`src/rtl/microondas_sequencer.sv`:
```
// Microwave cook sequencer: BCD mm:ss keypad entry, 1 Hz countdown, magnetron and beep control.
// Optional QUICK_START_EN: start in IDLE at 0000 loads 0030, start while cooking adds 30 s.
module microondas_sequencer #(
  parameter int DONE_TICKS = 3
) (
  input  logic        i_clk,
  input  logic        i_rst,
  input  logic        i_tick_1hz,
  input  logic        i_startn,
  input  logic        i_stopn,
  input  logic        i_clrn,
  input  logic        i_porta_fechada,
  input  logic        i_key_valid,
  input  logic [3:0]  i_key_digit,
  output logic [15:0] o_tempo,
  output logic        o_zero,
  output logic        o_magnetron_on,
  output logic        o_beep,
  output logic        o_cozinhando
);

  typedef enum logic [2:0] {S_IDLE, S_ENTRY, S_COOK, S_PAUSE, S_DONE} state_t;

  state_t      r_state, w_state_next;
  logic [15:0] r_tempo, w_tempo_next;
  logic [3:0]  r_beep_cnt, w_beep_cnt_next;
  logic        r_startn_d;

  logic        w_start;
  logic        w_tempo_zero;
  logic        w_key_ok;
  logic        w_resume_ok;
  logic        w_quick_idle;
  logic        w_quick_cook;
  logic [15:0] w_tempo_dec;
  logic [15:0] w_tempo_add;

  assign w_start      = r_startn_d & ~i_startn;
  assign w_tempo_zero = (r_tempo == 16'h0000);
  assign w_key_ok     = i_key_valid && (i_key_digit <= 4'd9);
  assign w_resume_ok  = w_start && i_porta_fechada && !w_tempo_zero;

  // Seconds are decremented digit-wise, so entries like 0099 count down literally
  always_comb begin
    w_tempo_dec = r_tempo;
    w_tempo_dec[3:0] = (r_tempo[3:0] == 4'd0) ? 4'd9 : r_tempo[3:0] - 4'd1;
    if (r_tempo[3:0] == 4'd0) begin
      w_tempo_dec[7:4] = (r_tempo[7:4] == 4'd0) ? 4'd5 : r_tempo[7:4] - 4'd1;
      if (r_tempo[7:4] == 4'd0) begin
        w_tempo_dec[11:8] = (r_tempo[11:8] == 4'd0) ? 4'd9 : r_tempo[11:8] - 4'd1;
        if (r_tempo[11:8] == 4'd0) begin
          w_tempo_dec[15:12] = r_tempo[15:12] - 4'd1;
        end
      end
    end
  end

`ifdef QUICK_START_EN
  logic [3:0] w_sec_tens_sum;

  assign w_quick_idle = w_start && i_porta_fechada && w_tempo_zero;
  assign w_quick_cook = w_start && i_porta_fechada;

  // +30 s lands on the seconds-tens digit; the carry into minutes saturates at 99:59
  always_comb begin
    w_tempo_add    = r_tempo;
    w_sec_tens_sum = r_tempo[7:4] + 4'd3;
    if (w_sec_tens_sum >= 4'd6) begin
      w_tempo_add[7:4] = w_sec_tens_sum - 4'd6;
      if (r_tempo[15:8] == 8'h99) begin
        w_tempo_add = 16'h9959;
      end else if (r_tempo[11:8] == 4'd9) begin
        w_tempo_add[11:8]  = 4'd0;
        w_tempo_add[15:12] = r_tempo[15:12] + 4'd1;
      end else begin
        w_tempo_add[11:8] = r_tempo[11:8] + 4'd1;
      end
    end else begin
      w_tempo_add[7:4] = w_sec_tens_sum;
    end
  end
`else
  assign w_quick_idle = 1'b0;
  assign w_quick_cook = 1'b0;
  assign w_tempo_add  = r_tempo;
`endif

  always_comb begin
    w_state_next    = r_state;
    w_tempo_next    = r_tempo;
    w_beep_cnt_next = 4'd0;
    if (!i_clrn) begin
      w_state_next = S_IDLE;
      w_tempo_next = 16'h0000;
    end else begin
      case (r_state)
        S_IDLE: begin
          if (w_quick_idle) begin
            w_tempo_next = 16'h0030;
            w_state_next = S_COOK;
          end else if (w_key_ok) begin
            w_tempo_next = {r_tempo[11:0], i_key_digit};
            w_state_next = S_ENTRY;
          end
        end
        S_ENTRY: begin
          if (w_resume_ok) begin
            w_state_next = S_COOK;
          end else if (w_key_ok) begin
            w_tempo_next = {r_tempo[11:0], i_key_digit};
          end
        end
        S_COOK: begin
          if (!i_stopn) begin
            w_state_next = S_PAUSE;
          end else if (w_quick_cook) begin
            w_tempo_next = w_tempo_add;
          end else if (!i_porta_fechada) begin
            w_state_next = S_PAUSE;
          end else if (i_tick_1hz) begin
            w_tempo_next = w_tempo_dec;
            if (w_tempo_dec == 16'h0000) begin
              w_state_next = S_DONE;
            end
          end
        end
        S_PAUSE: begin
          if (w_resume_ok) begin
            w_state_next = S_COOK;
          end
        end
        S_DONE: begin
          w_beep_cnt_next = r_beep_cnt;
          if (i_tick_1hz) begin
            if (r_beep_cnt == 4'(DONE_TICKS - 1)) begin
              w_beep_cnt_next = 4'd0;
              w_state_next    = S_IDLE;
            end else begin
              w_beep_cnt_next = r_beep_cnt + 4'd1;
            end
          end
        end
        default: begin
          w_state_next = S_IDLE;
        end
      endcase
    end
  end

  always_ff @(posedge i_clk) begin
    if (i_rst) begin
      r_state    <= S_IDLE;
      r_tempo    <= 16'h0000;
      r_beep_cnt <= 4'd0;
      r_startn_d <= 1'b1;
    end else begin
      r_state    <= w_state_next;
      r_tempo    <= w_tempo_next;
      r_beep_cnt <= w_beep_cnt_next;
      r_startn_d <= i_startn;
    end
  end

  assign o_tempo        = r_tempo;
  assign o_zero         = w_tempo_zero;
  assign o_magnetron_on = (r_state == S_COOK);
  assign o_beep         = (r_state == S_DONE);
  assign o_cozinhando   = (r_state == S_COOK) || (r_state == S_PAUSE);

endmodule

```
`config.mk`:
```
export PLATFORM = asap7
export DESIGN_NAME = microondas_sequencer
export DESIGN_NICKNAME = d
export VERILOG_FILES = /design/src/rtl/microondas_sequencer.sv
export SDC_FILE = /design/constraint.sdc
export NUM_CORES = 1
export LEC_CHECK = 0
export ABC_AREA = 1
export BUFFER_PORTS_ARGS = -buffer_cell BUFx4_ASAP7_75t_R
export CAP_MARGIN = 15
export CORE_ASPECT_RATIO = 0.6
export CORE_MARGIN = 1.2
export CORE_UTILIZATION = 40
export CORNER = BC
export CTS_CLUSTER_DIAMETER = 5
export DETAILED_ROUTE_END_ITERATION = 10
export PLACE_DENSITY = 0.69
export SYNTH_ARGS = -nofsm -noshare
export SYNTH_HDL_FRONTEND = slang
export SYNTH_SLANG_ARGS = --single-unit
```
`constraint.sdc`:
```
# times in ps, capacitances in fF
create_clock -name i_clk -period 632 [get_ports i_clk]
set_input_delay 126.4 -clock i_clk [delete_from_list [all_inputs] [get_ports i_clk]]
set_output_delay 126.4 -clock i_clk [all_outputs]
set_load 2 [all_outputs]
```
==> results of run 1 <==
[kinds of logic (layout without fill, tap and decap cells)]
logic type	Yosys count	after routing
compound gates	76	76
xor+xnor	8	8
buf+inv	55	80
flops	24	24
simple gates	99	99
[stage by stage]
step | worst slack [ps] | utilization [%]
floorplan | 351 | -
finish | 259 | 47.4
global route | 250 | 47.4
detailed placement | 265 | 46.1
CTS | 261 | 46.6
global placement | 268 | 46.1
[power breakdown]
group / internal [mW] / total [mW] / switching (mW)
registers: 0.0604 / 0.0648 / 0.00441
logic: 0.0320 / 0.0774 / 0.0453
clock network: 0.0124 / 0.0318 / 0.0194
total: 0.105 / 0.174 / 0.0692
[path summary, 6_finish.rpt]
path         depth (start not counted)                 endpoint
max                                  3           o_magnetron_on
min                                  1  o_tempo[3]$_SDFFE_PP0P_
max reg2reg                         10  r_state[0]$_SDFFE_PP0P_
min reg2reg                          1  o_tempo[3]$_SDFFE_PP0P_
[synth_stat cells]
master / n
INVx1: 41
BUFx3: 1
BUFx2: 6
AOI211x1: 5
DFFHQNx1: 24
AND2x2: 7
OAI21x1: 24
AO22x1: 1
XOR2x2: 5
INVx2: 2
BUFx5: 1
AO21x1: 20
XNOR2x2: 3
AND3x1: 12
NAND2x1: 30
BUFx12f: 1
NAND3x1: 6
OR5x1: 1
NAND3x2: 1
AND4x1: 1
NOR2x2: 2
OR3x1: 1
BUFx6f: 3
NOR2x1: 32
NAND2x2: 2
OA211x2: 1
OA21x2: 7
NOR3x1: 3
AOI21x1: 18
OR4x1: 1
[registers in the layout (all words and copies together) (netlist names)]
register / count
r_startn_d: 1
o_tempo: 16
r_beep_cnt: 4
r_state: 3
[final cells by class]
cell class | count | share of cell area, %
Tap cell | 48 | 4.11
Inverter | 43 | 5.62
Clock buffer | 3 | 0.900
Multi-Input combinational cell | 183 | 57.6
Clock inverter | 1 | 0.214
Sequential cell | 24 | 20.6
Timing Repair Buffer | 33 | 11.0
[worst max-delay path: cells and delay by family (launching register included)]
| family | cells | cell delay, ps |
|---|---|---|
| AND/OR/NAND/NOR | 1 | 82 |
| buffers and inverters | 2 | 65 |
| flip-flops | 1 | 50 |
[per-layer routing]
layer / track usage, % / vias up / wire, um
M5: 0.600 / 0 / 8
M4: 2.05 / 11 / 39
M2: 15.7 / 1163 / 289
M7: 0 / - / 0
M1: - / 892 / -
M3: 9.75 / 77 / 225
M6: 0 / 0 / 0
==> results.py, run 1 <==
metrics = {
    "power_and_ir_drop": {
        "power_density_nw_per_um2": 5110,
        "fin_total_pwr_mw": 0.174,
        "p_leak_nw": 21.6,
        "ir_drop_v": 0.00182,
    },
    "layout": {
        "final_common_cell": "INVx1",
        "syn_to_final_growth_pct": 14.0,
        "n_fill_cell": 403,
        "drive_gt1_share_pct": 23.3,
        "ff_latch_area_um2": 7.00,
        "finalInstanceArea_um2": 34.0,
        "final_cells": 335,
        "diodes": 0,
        "finish.net_count": 300,
        "layout_common_cells": "INVx1 (41), BUFx4 (34), NOR2x1 (32), NAND2x1 (30)",
        "multi_input_area_um2": 19.6,
    },
    "setup_path": {
        "cp-startpoint": "r_state[1]$_SDFFE_PP0P_",
        "start_kind": "flop",
        "rrSetupSlack_ps": 291,
        "crit_type": "reg -> out",
        "crit_path_cell_trace": "INVx1 -> AND3x1 -> BUFx4",
        "cp_max_fo": 25,
        "max_stage_delay_ps": 82,
        "end_kind": "output port",
        "reg2reg_from": "r_state[1]$_SDFFE_PP0P_",
        "arrival_ps": 247,
        "slowest_stage": "AND3x1",
        "required_ps": 506,
    },
    "cts": {
        "clockBufferDepth": 2,
        "cts_tree": "built",
        "numCtsBuffers": 3,
        "cts_resized": 0,
        "ctsHoldBuffers": 0,
        "path_clk_slew_ps": 20,
        "cts_sinks": 24,
        "clock_latency_ps": 41,
        "clock-root-buffer": "BUFx4",
        "cts_setup_buffers": 0,
        "cts_max_level": 1,
    },
    "placement": {
        "dp_hpwl_um": 456,
        "portBuffers": 31,
        "dp.cells": 329,
        "place_area_um2": 33.1,
        "place.gp.congestion": 0.517,
    },
    "floorplanning": {
        "die_h_um": 9.09,
        "core.rowCount": 24,
        "floorplan.initialDensity_pct": 41.6,
        "die-area_um2": 123,
        "core_area_um2": 71.7,
        "io_pins": 32,
        "die_width_um": 13.5,
    },
    "min_path": {
        "holdCritPathClass": "reg -> reg",
        "min-delay-start": "o_tempo[3]$_SDFFE_PP0P_",
    },
    "timing": {
        "finClkSkew_ps": 2.71,
        "tightest_slew_ps": 159,
        "rsz0062_at_grt": "no",
        "slew_headroom_pct": 50.3,
        "setup_violations": 0,
        "maxClockFrequency_mhz": 2680,
        "holdWs_ps": 40.9,
        "slew_viol_final": 0,
        "hold_violations": 0,
        "period_share_pct": 59.0,
        "final.min_clock_period_ps": 373,
        "tns_ps": 0,
    },
    "global_routing": {
        "grt_pass1_wl_um": 926,
        "grt_usage_pct": 5.83,
        "grt_max_degree": 33,
        "grt_remaining_overflow": 0,
        "grt_pass1_vias": 2011,
    },
    "synthesis": {
        "synthAdderAreaFrac_pct": 0,
        "synthCells": 262,
        "synth_area_leaders": "DFFHQNx1 (23%), NOR2x1 (9.4%), OAI21x1 (9.4%)",
        "synthSimpleGateAreaFrac_pct": 32.9,
        "synth_comb_area_leader": "simple AND/OR/NAND/NOR gates",
        "ys_ff_latch": 24,
        "synthesis.nets": 274,
        "syn_area_um2": 29.8,
        "ys_seq_area_share_pct": 23.5,
        "synth-compound-area-share_pct": 28.4,
        "ys_warn_count": 1,
        "syn_avg_cell_area_um2": 0.114,
        "synth_cell_types": 30,
        "synth_area_leader_cell": "DFFHQNx1",
        "yosysTopAreaCellShare_pct": 23.5,
        "synth_xor_area_share_pct": 4.30,
    },
    "drt": {
        "drc": 0,
        "drtAntennaViolNets": 0,
        "drtIter0Drc": 42,
        "num_vias": 2143,
        "routed_wl_um": 563,
        "routedWlPerCell_um": 1.68,
        "via_per_inst": 6.40,
        "dr.pass1.iters": 2,
    },
    "run": {
        "max_cap_viol_count": 0,
    },
    "run_status": {
        "outcome": "completed",
    },
}
Note: power is estimated with default switching activity, not from simulation.
==> inputs of run 2 (changes only) <==
==> constraint.sdc (replaced) <==
# times in ps, capacitances in fF
create_clock -name i_clk -period 390 [get_ports i_clk]
set_input_delay 78 -clock i_clk [delete_from_list [all_inputs] [get_ports i_clk]]
set_output_delay 78 -clock i_clk [all_outputs]
set_load 2 [all_outputs]
==> results.py, run 2 (synthesis results as in run 1) <==
metrics = {
    "timing": {
        "maxClockFrequency_mhz": 3220,
        "period_share_pct": 79.7,
        "rsz0062_at_grt": "no",
        "finClkSkew_ps": 2.25,
        "setup_violations": 0,
        "tightest_slew_ps": 77.6,
        "hold_violations": 0,
        "slew_headroom_pct": 75.8,
        "tns_ps": 0,
        "final.min_clock_period_ps": 311,
        "slew_viol_final": 0,
    },
    "layout": {
        "finish.utilization_pct": 47.0,
        "layout_common_cells": "INVx1 (41), BUFx4 (34), NOR2x1 (32), NAND2x1 (30)",
        "diodes": 0,
        "n_fill_cell": 380,
        "ff_latch_area_um2": 7.00,
        "final_cells": 336,
        "multi_input_area_um2": 19.6,
        "syn_to_final_growth_pct": 13.1,
        "final_common_cell": "INVx1",
        "largest_reg_flops": 16,
        "drive_gt1_share_pct": 23.6,
        "finish.net_count": 301,
    },
    "setup_path": {
        "required_ps": 312,
        "crit_type": "reg -> out",
        "arrival_ps": 233,
        "cp_max_fo": 6,
        "end_kind": "output port",
        "start_kind": "flop",
    },
    "floorplanning": {
        "io_pins": 32,
        "die_h_um": 9.09,
        "die_width_um": 13.5,
        "core.rowCount": 24,
        "floorplan.initialDensity_pct": 41.6,
        "core_area_um2": 71.7,
        "die-area_um2": 123,
    },
    "power_and_ir_drop": {
        "p_leak_nw": 21.1,
        "ir_drop_v": 0.00272,
        "power_density_nw_per_um2": 8330,
    },
    "drt": {
        "drtIter0Drc": 29,
        "routedWlPerCell_um": 1.69,
        "num_vias": 2123,
        "dr.pass1.iters": 3,
        "drc": 0,
        "routed_wl_um": 567,
        "via_per_inst": 6.32,
        "drtAntennaViolNets": 0,
    },
    "cts": {
        "ctsHoldBuffers": 0,
        "clock_latency_ps": 41,
        "numCtsBuffers": 3,
        "cts_tree": "built",
        "cts_sinks": 24,
        "clockBufferDepth": 2,
        "cts_resized": 0,
        "cts_setup_buffers": 0,
        "clock-root-buffer": "BUFx4",
        "path_clk_slew_ps": 20,
        "cts_max_level": 1,
    },
    "run_status": {
        "outcome": "completed",
    },
    "global_routing": {
        "grt_remaining_overflow": 0,
        "grt_pass1_wl_um": 925,
        "grt_max_degree": 25,
        "grt_usage_pct": 5.89,
        "grt_pass1_vias": 1917,
    },
    "placement": {
        "place.gp.congestion": 0.535,
        "dp_hpwl_um": 456,
        "dp.cells": 332,
        "portBuffers": 31,
    },
    "run": {
        "max_cap_viol_count": 0,
    },
    "min_path": {
        "holdCritPathClass": "reg -> reg",
    },
}
[run 2: changes by cell type in the layout (fill, tap and decap cells not counted)]
cell	before	now
BUFx12f	1	0
BUFx16f	1	0
BUFx3	0	3
BUFx4f	0	1
INVx3	1	0
[run 2: worst max-delay path, stage by stage (launching register included)]
cell and delay (ps):
DFFHQNx1 60, NAND2x2 30, NOR2x2 21, NAND3x2 21, NOR3x1 14, NAND2x1 16, INVx1 8, BUFx4 20
[run 2: final timing paths]
| kind | startpoint | end | slack, ps | cells past startpoint |
|---|---|---|---|---|
| worst max-delay path | o_tempo[4]$_SDFFE_PP0P_ | o_zero | 79 | 7 |
| worst min-delay path | o_tempo[15]$_SDFFE_PP0P_ | o_tempo[15]$_SDFFE_PP0P_ | 40 | 1 |
| worst max register to register | o_tempo[4]$_SDFFE_PP0P_ | o_tempo[5]$_SDFFE_PP0P_ | 120 | 11 |
| worst min register to register | o_tempo[15]$_SDFFE_PP0P_ | o_tempo[15]$_SDFFE_PP0P_ | 40 | 1 |
[run 2: metal layers]
layer	share of wire, %	global-route usage (%)	wire, um	vias to the layer above
M1	-	-	-	894
M2	50	16.5	286	1134
M3	39	9.10	223	82
M4	8.5	2.18	48	13
M5	1.4	0.812	8	0
M6	0	0	0	0
M7	0	0	0	-
[run 2: cell type report]
class / count / share of cell area, %
clock buffer: 4 / 1.25
multi-input combinational: 183 / 58.0
tap: 48 / 4.15
timing repair buffer: 34 / 10.2
inverter: 43 / 5.66
sequential: 24 / 20.7
[run 2: where the power goes]
part,leakage [nW],internal (mW),switching (mW)
clock network,0.315,0.0248,0.0308
logic,16.9,0.0489,0.0718
registers,3.91,0.0978,0.00706
[run 2: per-stage QoR]
stage / cell area, um^2 / worst slack (ps) / power, mW / hold WS, ps
4_1_cts: 33.7 / 79.6 / 0.283 / 40.6
3_3_place_gp: 33.3 / 130 / 0.229 / 40.2
2_1_floorplan: 29.8 / 148 / 0.213 / 38.9
3_5_place_dp: 33.3 / 125 / 0.230 / 40.4
6_report: 33.7 / 79.2 / 0.281 / 40.3
5_1_grt: 33.7 / 70.2 / 0.292 / 42.3
